[config.mk]
export PLATFORM = asap7
export DESIGN_NAME = imem_loader_flat
export DESIGN_NICKNAME = d
export VERILOG_FILES = /design/src/rtl/imem_loader_if.sv /design/src/rtl/imem_loader.sv /design/src/flat_wrapper.sv
export SDC_FILE = /design/constraint.sdc
export NUM_CORES = 1
export LEC_CHECK = 0
export ABC_CLOCK_PERIOD_IN_PS = 540
export BUFFER_PORTS_ARGS = -buffer_cell BUFx2_ASAP7_75t_R
export CORE_MARGIN = 1.5
export CORE_UTILIZATION = 60
export CORNER = TC
export DETAILED_ROUTE_END_ITERATION = 7
export PLACE_DENSITY = 0.87
export RECOVER_POWER = 25
export SLEW_MARGIN = 40
export SYNTH_ARGS = -nofsm -noshare
export SYNTH_HDL_FRONTEND = slang
export SYNTH_SLANG_ARGS = --single-unit
[constraint.sdc]
# times in ps, capacitances in fF
create_clock -name clk -period 540 [get_ports clk]
set_input_delay 81 -clock clk [delete_from_list [all_inputs] [get_ports clk]]
set_output_delay 81 -clock clk [all_outputs]
set_load 2 [all_outputs]
[src/rtl/imem_loader_if.sv]
// ---------------------------------------------------------------------------
// imem_loader_if
// Bus bundle between the board-side controller (switches, debounced buttons,
// PC) and the instruction-memory loader.
//
//   inst_in     : instruction word from the board switches
//   load_pulse  : one-cycle pulse, store inst_in at the write pointer
//   clear_pulse : one-cycle pulse, empty the program
//   run_pulse   : one-cycle pulse, toggle LOAD <-> RUN
//   read_addr   : instruction address from the PC
//   read_data   : instruction at read_addr (combinational)
//   wr_ptr      : next write address
//   count       : number of loaded words
//   full        : count has reached DEPTH
//   running     : loader is in RUN
//   load_err    : sticky misuse flag
//
// The master modport is the controller side; the slave modport is the loader.
// ---------------------------------------------------------------------------
interface imem_loader_if #(
  parameter int WIDTH = 16
);
  logic [WIDTH-1:0] inst_in;
  logic             load_pulse;
  logic             clear_pulse;
  logic             run_pulse;
  logic [4:0]       read_addr;
  logic [WIDTH-1:0] read_data;
  logic [4:0]       wr_ptr;
  logic [5:0]       count;
  logic             full;
  logic             running;
  logic             load_err;

  modport master (
    output inst_in,
    output load_pulse,
    output clear_pulse,
    output run_pulse,
    output read_addr,
    input  read_data,
    input  wr_ptr,
    input  count,
    input  full,
    input  running,
    input  load_err
  );

  modport slave (
    input  inst_in,
    input  load_pulse,
    input  clear_pulse,
    input  run_pulse,
    input  read_addr,
    output read_data,
    output wr_ptr,
    output count,
    output full,
    output running,
    output load_err
  );
endinterface

[src/rtl/imem_loader.sv]
// ---------------------------------------------------------------------------
// imem_loader
// Small instruction memory that a user fills word by word from board switches
// (LOAD state) and that a CPU then fetches from (RUN state).
//
// Ports:
//   clk   : single clock, all state updates on its rising edge
//   reset : synchronous, active-low reset (state LOAD, memory and counters 0)
//   bus   : imem_loader_if.slave, see the interface file for each signal
//
// Parameters:
//   DEPTH     : number of instruction words (power of two, at most 32)
//   WIDTH     : instruction word width
//   HALT_WORD : word returned for addresses outside the program
//
// Optional feature:
//   IMEM_LOADER_GUARD_EN : when defined, reads at addresses not yet loaded
//                          (read_addr >= count, unless full) return HALT_WORD
//                          so a runaway PC halts instead of executing zeros.
// ---------------------------------------------------------------------------
module imem_loader #(
  parameter int               DEPTH     = 32,
  parameter int               WIDTH     = 16,
  parameter logic [WIDTH-1:0] HALT_WORD = 16'hE000
) (
  input  logic          clk,
  input  logic          reset,
  imem_loader_if.slave  bus
);

  // Address bits actually used to index the storage array.
  localparam int AW = (DEPTH > 1) ? $clog2(DEPTH) : 1;

  typedef enum logic {
    LOAD_S = 1'b0,
    RUN_S  = 1'b1
  } state_t;

  state_t           state_q,    state_d;
  logic [4:0]       wr_ptr_q,   wr_ptr_d;
  logic [5:0]       count_q,    count_d;
  logic             load_err_q, load_err_d;
  logic [WIDTH-1:0] mem_q [DEPTH];
  logic [WIDTH-1:0] mem_d [DEPTH];

  logic             full_w;
  logic [WIDTH-1:0] rd_word;

  assign full_w = (count_q == 6'(DEPTH));

  // -------------------------------------------------------------------------
  // Next-state logic. Within LOAD the clear/load is resolved first, and the
  // run decision then looks at the resulting count, so a load coinciding with
  // run_pulse on an empty program still enters RUN, and a clear coinciding
  // with run_pulse refuses and flags the error.
  // -------------------------------------------------------------------------
  always_comb begin
    state_d    = state_q;
    wr_ptr_d   = wr_ptr_q;
    count_d    = count_q;
    load_err_d = load_err_q;
    for (int i = 0; i < DEPTH; i++) begin
      mem_d[i] = mem_q[i];
    end

    case (state_q)
      LOAD_S: begin
        if (bus.clear_pulse) begin
          // Clear beats a coincident load; the load is simply dropped.
          wr_ptr_d   = '0;
          count_d    = '0;
          load_err_d = 1'b0;
          for (int i = 0; i < DEPTH; i++) begin
            mem_d[i] = '0;
          end
        end else if (bus.load_pulse) begin
          if (full_w) begin
            load_err_d = 1'b1;
          end else begin
            mem_d[wr_ptr_q[AW-1:0]] = bus.inst_in;
            // After the DEPTH-th write the pointer wraps to 0; full tells
            // that case apart from an empty program.
            wr_ptr_d = (wr_ptr_q == 5'(DEPTH - 1)) ? 5'd0 : wr_ptr_q + 5'd1;
            count_d  = count_q + 6'd1;
          end
        end

        if (bus.run_pulse) begin
          if (count_d != 6'd0) begin
            state_d = RUN_S;
          end else begin
            load_err_d = 1'b1;
          end
        end
      end

      RUN_S: begin
        // Program is frozen while running; any edit attempt is flagged.
        if (bus.load_pulse || bus.clear_pulse) begin
          load_err_d = 1'b1;
        end
        if (bus.run_pulse) begin
          state_d = LOAD_S;
        end
      end

      default: begin
        state_d = LOAD_S;
      end
    endcase
  end

  // -------------------------------------------------------------------------
  // State registers. Memory is reset along with control so that a reset
  // always leaves an empty, all-zero program.
  // -------------------------------------------------------------------------
  always_ff @(posedge clk) begin
    if (!reset) begin
      state_q    <= LOAD_S;
      wr_ptr_q   <= '0;
      count_q    <= '0;
      load_err_q <= 1'b0;
      for (int i = 0; i < DEPTH; i++) begin
        mem_q[i] <= '0;
      end
    end else begin
      state_q    <= state_d;
      wr_ptr_q   <= wr_ptr_d;
      count_q    <= count_d;
      load_err_q <= load_err_d;
      for (int i = 0; i < DEPTH; i++) begin
        mem_q[i] <= mem_d[i];
      end
    end
  end

  // -------------------------------------------------------------------------
  // Read port: purely combinational from the registered array, so a word
  // being written this cycle still reads back its old value until the edge.
  // -------------------------------------------------------------------------
  always_comb begin
    rd_word = '0;
    if (32'(bus.read_addr) >= 32'(DEPTH)) begin
      rd_word = HALT_WORD;
    end else begin
`ifdef IMEM_LOADER_GUARD_EN
      if (({1'b0, bus.read_addr} >= count_q) && !full_w) begin
        rd_word = HALT_WORD;
      end else begin
        rd_word = mem_q[bus.read_addr[AW-1:0]];
      end
`else
      rd_word = mem_q[bus.read_addr[AW-1:0]];
`endif
    end
  end

  assign bus.read_data = rd_word;
  assign bus.wr_ptr    = wr_ptr_q;
  assign bus.count     = count_q;
  assign bus.full      = full_w;
  assign bus.running   = (state_q == RUN_S);
  assign bus.load_err  = load_err_q;

endmodule
[src/flat_wrapper.sv]
// flat-port wrapper written by rule: the top's interface ports become plain ports
module imem_loader_flat 
#(
  parameter int               DEPTH     = 32,
  parameter int               WIDTH     = 16,
  parameter logic [WIDTH-1:0] HALT_WORD = 16'hE000
)
  (clk, reset, bus_inst_in, bus_load_pulse, bus_clear_pulse, bus_run_pulse, bus_read_addr, bus_read_data, bus_wr_ptr, bus_count, bus_full, bus_running, bus_load_err);
  imem_loader_if #(.WIDTH(WIDTH)) bus_i ();
  input  logic clk;
  input  logic reset;
  input wire logic [$bits(bus_i.inst_in)-1:0] bus_inst_in;
  input wire logic [$bits(bus_i.load_pulse)-1:0] bus_load_pulse;
  input wire logic [$bits(bus_i.clear_pulse)-1:0] bus_clear_pulse;
  input wire logic [$bits(bus_i.run_pulse)-1:0] bus_run_pulse;
  input wire logic [$bits(bus_i.read_addr)-1:0] bus_read_addr;
  output wire logic [$bits(bus_i.read_data)-1:0] bus_read_data;
  output wire logic [$bits(bus_i.wr_ptr)-1:0] bus_wr_ptr;
  output wire logic [$bits(bus_i.count)-1:0] bus_count;
  output wire logic [$bits(bus_i.full)-1:0] bus_full;
  output wire logic [$bits(bus_i.running)-1:0] bus_running;
  output wire logic [$bits(bus_i.load_err)-1:0] bus_load_err;
  assign bus_i.inst_in = bus_inst_in;
  assign bus_i.load_pulse = bus_load_pulse;
  assign bus_i.clear_pulse = bus_clear_pulse;
  assign bus_i.run_pulse = bus_run_pulse;
  assign bus_i.read_addr = bus_read_addr;
  assign bus_read_data = bus_i.read_data;
  assign bus_wr_ptr = bus_i.wr_ptr;
  assign bus_count = bus_i.count;
  assign bus_full = bus_i.full;
  assign bus_running = bus_i.running;
  assign bus_load_err = bus_i.load_err;
  imem_loader #(.DEPTH(DEPTH), .WIDTH(WIDTH), .HALT_WORD(HALT_WORD)) u_core (.clk(clk), .reset(reset), .bus(bus_i));
endmodule
### Word-level counts from Yosys, hierarchy flattened

Memories as Yosys holds them, arrays and structs flattened.
Index checks and enable logic that the tools add are counted.

* add/sub/neg operators: 2
* multiplexer cells: 60
* reductions and logical operators: 5
* equality and inequality tests: 4
* bitwise gates (word level): 34
* magnitude comparators: 2

Operator list (count)
* two-way mux 512 bit: 4
* two-way mux 16 bit: 33
* bitwise mux 512 bit: 1
* demux 16 bit (select 5 bit): 1
* OR 1 bit: 32
* two-way mux 6 bit: 4
* two-way mux 5 bit: 4
* two-way mux 1 bit: 11
* adder 6 x 1 -> 6 bit (second input constant): 1
* equality test 6 bit (second input constant): 1
* greater-or-equal comparator 6 bit (second input constant): 1
* less-than comparator 6 x 1 -> 1 bit (second input constant): 1
* inverter 5 -> 6 bit: 1
* nonzero test 6 bit: 1
* adder 5 x 1 -> 5 bit (second input constant): 1
* equality test 5 bit (second input constant): 1
* != test 2 bit (second input constant): 2
* one-hot mux 1 bit (2 select lines): 2
* AND reduction 3 bit: 1
* nonzero test 2 bit: 1
* logical AND 1 bit: 1
* logical OR 1 bit: 1
* inverter 1 bit: 1

* bits in writable memories: 512
* memories: 1
* word-level logic and storage cells: 112
* bits in registers: 13

Memories
* u_core.mem_q: words 32, width 16, rd ports 33, clocked after memory_dff 0, write ports 32, line imem_loader.sv:43 `logic [WIDTH-1:0] mem_q [DEPTH];`

### Longest topological paths before layout

Gate-level depths: netlist (run 1).

* word-level depth: 11
* gate-level depth with buffers: 10
* mapped depth without buffers: 6

### Least setup slack after synthesis (run 1)

No wires, ideal clock.

* kind: input -> output
* from: in bus_read_addr[1]
* to: out bus_read_data[10]
* arrival time: 312.9 ps
* data required time: 459.0 ps
* stages: 8
* path buffers: 3
* path slack: 146.1 ps
* cell sequence: BUFx2 > BUFx3 > BUFx2 > NAND2x1 > OA211x2 > OR3x1 > AO33x2 > OR2x2

* longest elaborated chain between the ends: 1

Ends and longest elaborated chain
* from (decl): line flat_wrapper.sv:16 `input wire logic [$bits(bus_i.read_addr)-1:0] bus_read_addr;`
* memory read (32 x 16 bit)
* to (decl): line flat_wrapper.sv:17 `output wire logic [$bits(bus_i.read_data)-1:0] bus_read_data;`

Every way passes these cells.

### Worst setup path after layout (run 1)

* from: in bus_read_addr[1]
* to: out bus_read_data[3]

The elaborated chain is that of the path after synthesis.

==> flow_summary_export.csv, run 1 <==
group,metric,value,unit
logic_synthesis,ys_seq_area_frac,0.4227,
worst_hold_path,min_to,"u_core.bus.running$_SDFF_PN0_",
pwr,power,2.236,mW
logic_synthesis,yosysMostFrequentCell,"DFFHQNx1",
floorplanning,io_pins,56,
logic_synthesis,yosysUniqueCellTypes,38,
floorplanning,fp.dieW,27.57,um
clocking,cts_tree,"built",
logic_synthesis,async_flop_share,0,
pwr,p_per_area,6064,mW/mm^2
logic_synthesis,syn_area,362.2,sq um
clocking,clkLatencyLatePin,103,ps
finish,drive_above_1_share,0.2445,
sta,fin_crit_sh,0.9321,
setup_path,rrSetupSlack,58,ps
sta,fin_skew,12.31,ps
grt,grt_pass1_vias,21550,
sta,drv_slew,0,
floorplanning,initial_core_util,0.6080,
route,drtIter0Drc,710,
route,final_antenna_net_count,0,
setup_path,crit_fanout,75,
finish,final_cell_area,368.6,sq um
setup_path,reg2reg_from,"u_core.bus.count[0]$_SDFFE_PN0N_",
finish,antennaDiodeCount,0,
grt,overflow,0,
logic_synthesis,syn-num-nets,2517,
clocking,cts_inserted_buffers,27,
pwr,leakage,309.5,nW
placed_design,io_buffers,55,
sta,slew_headroom,0.2039,
clocking,cts_max_level,1,
route,m4WireLength,1.491,mm
route,dr.max_layer_used,"M7",
sta,fin_tns_setup,0,ps
logic_synthesis,synth_common_cells,"DFFHQNx1, OAI22x1, NAND2x1, INVx1, OA211x2",
finish,fin_nets,2467,
sta,tightest_slew,254.8,ps
logic_synthesis,synth_comb_area_leader,"compound AO/OA/AOI/OAI gates",
route,routed-wl-m3,4.175,mm
route,num_vias,24900,
route,dr.pass1.iters,5,
setup_path,cp-end-kind,"output port",
route,route.detailed.drc,0,
route,m2_length,2.581,mm
placed_design,dp_hpwl,5.786,mm
logic_synthesis,yosys.area.top_type,"DFFHQNx1",
logic_synthesis,synth.avg_cell_area,0.1454,sq um
clocking,postCtsSetupRepairBufs,0,
worst_hold_path,hold_depth,3,
logic_synthesis,synth_flop_cell,"DFFHQNx1",
sta,setup_viol,0,
sta,period_minus_slack,503.3,ps
clocking,cts_sinks,525,
finish,syn2layout_area_growth,1.775,%
finish,final_util,0.6188,
sta,rsz0062_at_grt,"no",
placed_design,place_area,355.5,sq um
logic_synthesis,synthSimpleGateAreaFrac,0.1433,
sta,report.final.hold_viol_count,0,
floorplanning,core,595.7,sq um
logic_synthesis,synth.area.top_cells,"DFFHQNx1, OAI22x1, OA211x2",
logic_synthesis,yosysTopAreaCellShare,0.4227,
logic_synthesis,synth-compound-area-share,0.3198,
grt,grt_max_degree,76,
floorplanning,die_h,27.57,um
setup_path,r2r_cells,7,
route,drt_wl_total,8.448,mm
logic_synthesis,synth-xor-area-share,0.001328,
worst_hold_path,min_from,"bus_run_pulse",
setup_path,reg2reg_to,"u_core.mem_q[26][4]$_SDFFE_PN0P_",
floorplanning,die_area,760.1,sq um
worst_hold_path,hp-class,"in -> reg",
setup_path,cp-start-kind,"primary input",
route,wire_per_inst,3.198,um
placed_design,gp_congestion,0.6269,
sta,hold_ws,24.29,ps
clocking,clk_pin_slew_worst_paths,18,ps
clocking,hold_buffers,0,
pwr,peakVddDrop,2.786,mV
clocking,cts-root-buf,"BUFx8",
clocking,ctsResizeCount,0,
sta,fmax,1.987,GHz
grt,grt_pass1_wl,12.52,mm
status,outcome,"completed",
grt,grt_use_total,0.1279,
setup_path,worst-setup-path-type,"in -> out",
clocking,cts_buffer_depth,3,
logic_synthesis,synthCells,2491,
setup_path,required,459,ps
route,viasPerCell,9.424,
setup_path,worstPathArrival,422,ps
logic_synthesis,synth_fa_ha_area_frac,0,
flow_run,maxCapViolations,0,
floorplanning,rows,90,
logic_synthesis,ys_seq_elements,525,
logic_synthesis,ys_warn_count,1,
power by group:
part | switching, mW | internal (mW) | total, mW
Sequential | 0.00309 | 1.15 | 1.16
Combinational | 0.182 | 0.0884 | 0.270
Clock | 0.404 | 0.404 | 0.808
Total | 0.589 | 1.65 | 2.24
final cells by class:
class                           instances  area [sq um]
Inverter                              276         12.16
Multi-Input combinational cell       1430         167.3
Tap cell                              180         5.249
Clock inverter                         10         1.137
Sequential cell                       525         153.1
Clock buffer                           40         10.24
Fill cell                            2530         227.1
Timing Repair Buffer                  181         19.49
state kept, by name (all words and copies together), names as in the netlist:
| register | flops |
|---|---|
| u_core.bus.count | 6 |
| u_core.bus.running | 1 |
| u_core.bus.load_err | 1 |
| u_core.mem_q | 512 |
| u_core.bus.wr_ptr | 5 |
worst max-delay path: stages:
cell and delay, ps:
BUFx8 43, BUFx10 59, NAND2x1 13, OA211x2 37, OR3x1 42, AO33x2 47, OR2x2 25, BUFx2 22
routing by layer:
layer / track usage / vias to the layer above
M7: 0.001316 / -
M6: 0.002011 / 2
M5: 0.01623 / 14
M4: 0.03469 / 184
M3: 0.2651 / 2404
M2: 0.3023 / 13490
M1: - / 8800
cell families after synthesis:
kind of cell,count (synthesis)
DFF,525
xor gates and xnor gates,3
AOI/OAI and AO/OA,864
buffers and inverters,536
and+or+nand+nor,563
metrics by stage:
step                      setup WS, ps  cells
after detailed placement         59.86   2568
final                            36.68   2642
after global routing             35.76   2642
after CTS                        59.64   2618
after global placement           62.98   2533
after floorplan                  146.1   2491
cells in the final DEF, fill, tap and decap left out, drive strengths merged, types with 5 or more instances in the layout:
master / synthesis / layout
AND2: 11 / 11
AND3: 13 / 13
AND4: 5 / 5
AO21: 34 / 34
AO33: 32 / 32
BUF: 260 / 221
DFFHQN: 525 / 525
INV: 276 / 285
NAND2: 328 / 328
NOR2: 12 / 12
OA21: 10 / 10
OA211: 258 / 258
OAI21: 10 / 10
OAI22: 513 / 513
OR2: 25 / 25
OR3: 153 / 153
OR4: 14 / 14
worst max path at each step:
stage                                     startpoint                                to  cells after the start
finish                              bus_read_addr[1]                  bus_read_data[3]                      8
global route        u_core.bus.count[0]$_SDFFE_PN0N_  u_core.mem_q[26][4]$_SDFFE_PN0P_                      7
CTS                                 bus_read_addr[0]                 bus_read_data[11]                      8
detailed placement                  bus_read_addr[0]                 bus_read_data[11]                      8
global placement                    bus_read_addr[0]                 bus_read_data[11]                      8
floorplan                           bus_read_addr[1]                 bus_read_data[10]                      8
(Power assumes the default switching activity.)
==> inputs of run 2 (changes only) <==
Settings changed: ABC_CLOCK_PERIOD_IN_PS 540 to 490.
Clock period 540 ps to 490 ps, I/O delays scaled along.
==> run 2 against run 1 <==
Against the previous run:
- global-route usage decreased by 0.16 points
- the flow now finishes with violations (setup timing)
- largest cell class unchanged
- sequential share of layout area fell by 0.17 points
- worst hold slack got worse by 16 ps
- register-to-register slack worse by 26 ps
- clock-buffer cell count unchanged
==> flow_summary_export.csv, run 2 (synthesis results as in run 1) <==
group,metric,value,unit
status,outcome,"finished, violations left",
status,violations,"setup timing",
placed_design,place_area,355.9,sq um
route,dr.pass1.iters,4,
sta,period_minus_slack,494.2,ps
route,drt_wl_total,8.322,mm
grt,overflow,0,
setup_path,cp-start-kind,"primary input",
placed_design,io_buffers,55,
placed_design,dp_hpwl,5.699,mm
clocking,cts_max_level,1,
finish,drive_above_1_share,0.2440,
flow_run,maxCapViolations,0,
sta,setup_viol,5,
setup_path,worstPathArrival,421,ps
route,drtIter0Drc,778,
floorplanning,rows,90,
floorplanning,fp.dieW,27.57,um
clocking,postCtsSetupRepairBufs,0,
finish,largest_reg_flops,512,
grt,grt_pass1_wl,12.40,mm
pwr,peakVddDrop,3.838,mV
clocking,clkLatencyLatePin,102,ps
clocking,cts_inserted_buffers,28,
finish,fin_nets,2467,
floorplanning,initial_core_util,0.6080,
sta,timing.final.ws_setup,-4.155,ps
clocking,cts_tree,"built",
setup_path,cp-end-kind,"output port",
route,route.detailed.drc,0,
finish,antennaDiodeCount,0,
placed_design,placement.setup.worst_slack,57.05,ps
finish,syn2layout_area_growth,2.186,%
route,num_vias,24720,
clocking,ctsResizeCount,0,
clocking,cts-root-buf,"BUFx8",
finish,largest-register,"u_core.mem_q",
setup_path,required,417,ps
pwr,p_per_area,6874,mW/mm^2
sta,fin_crit_sh,1.008,
finish,layout_commonest_cell,"DFFHQNx1",
finish,final_cell_area,370.1,sq um
setup_path,worst-setup-path-type,"in -> out",
finish,final_cell_mix,"DFFHQNx1, OAI22x1, NAND2x1",
pwr,leakage,311.8,nW
route,final_antenna_net_count,0,
grt,grt_use_total,0.1262,
placed_design,gp_congestion,0.6268,
route,viasPerCell,9.352,
route,routed-wl-m3,4.028,mm
grt,grt_max_degree,129,
clocking,clk_pin_slew_worst_paths,23,ps
grt,grt_pass1_vias,21680,
floorplanning,die_h,27.57,um
setup_path,crit_fanout,128,
clocking,cts_sinks,525,
route,dr.max_layer_used,"M7",
sta,fin_skew,10.86,ps
clocking,cts_buffer_depth,3,
sta,fmax,2.024,GHz
sta,drv_slew,0,
sta,report.final.hold_viol_count,0,
sta,slew_headroom,0.1320,
sta,rsz0062_at_grt,"no",
pwr,power,2.544,mW
worst_hold_path,hp-class,"in -> reg",
sta,tightest_slew,277.8,ps
clocking,hold_buffers,0,
route,wire_per_inst,3.149,um
route,m2_length,2.585,mm
floorplanning,core,595.7,sq um
floorplanning,die_area,760.1,sq um
route,m4WireLength,1.456,mm
floorplanning,io_pins,56,
run 2: final cells by class:
class / instances / area [sq um]
fillers: 2580 / 225.6
clock buffers: 40 / 11.27
multi-input cells: 1430 / 167.1
inverters: 276 / 12.16
well taps: 180 / 5.249
clock inverters: 12 / 1.997
flip-flops and latches: 525 / 153.1
repair buffers: 180 / 19.26
run 2: path summary, 6_finish.rpt:
check | start | to | slack [ps] | depth (start not counted)
max | bus_read_addr[0] | bus_read_data[10] | -4 | 7
min | bus_inst_in[4] | u_core.mem_q[5][4]$_SDFFE_PN0P_ | 8 | 3
max reg2reg | u_core.bus.count[0]$_SDFFE_PN0N_ | u_core.mem_q[3][3]$_SDFFE_PN0P_ | 32 | 7
min reg2reg | u_core.mem_q[17][15]$_SDFFE_PN0P_ | u_core.mem_q[17][15]$_SDFFE_PN0P_ | 52 | 1
run 2: metal layers:
layer  global-route usage  up-vias
M1                      -     8801
M4                0.04042      191
M6                      0        4
M3                 0.2552     2282
M2                 0.2966    13430
M5                0.02014        8
M7               0.003729        -
run 2: worst max-delay path, cell delays in order:
cell and delay (ps):
BUFx2 20, BUFx10 34, OA211x2 91, OR3x1 39, AO33x2 50, OR2x2 27
BUFx2 22
run 2: power by group:
| part | total, mW | switching (mW) | internal (mW) |
|---|---|---|---|
| registers | 1.27 | 0.00333 | 1.27 |
| clock network | 0.975 | 0.471 | 0.504 |
| logic | 0.296 | 0.199 | 0.0962 |
| total | 2.54 | 0.674 | 1.87 |
run 2: through the flow:
step / hold WS [ps] / util / setup TNS, ps / cells
after floorplan: 50.44 / - / 0 / 2491
after global placement: 52.04 / 0.5889 / 0 / 2536
after detailed placement: 52.38 / 0.5974 / 0 / 2573
after CTS: 6.676 / 0.6196 / 0 / 2625
after global routing: 4.661 / 0.6213 / 0 / 2643
final: 7.872 / 0.6213 / -13.25 / 2643
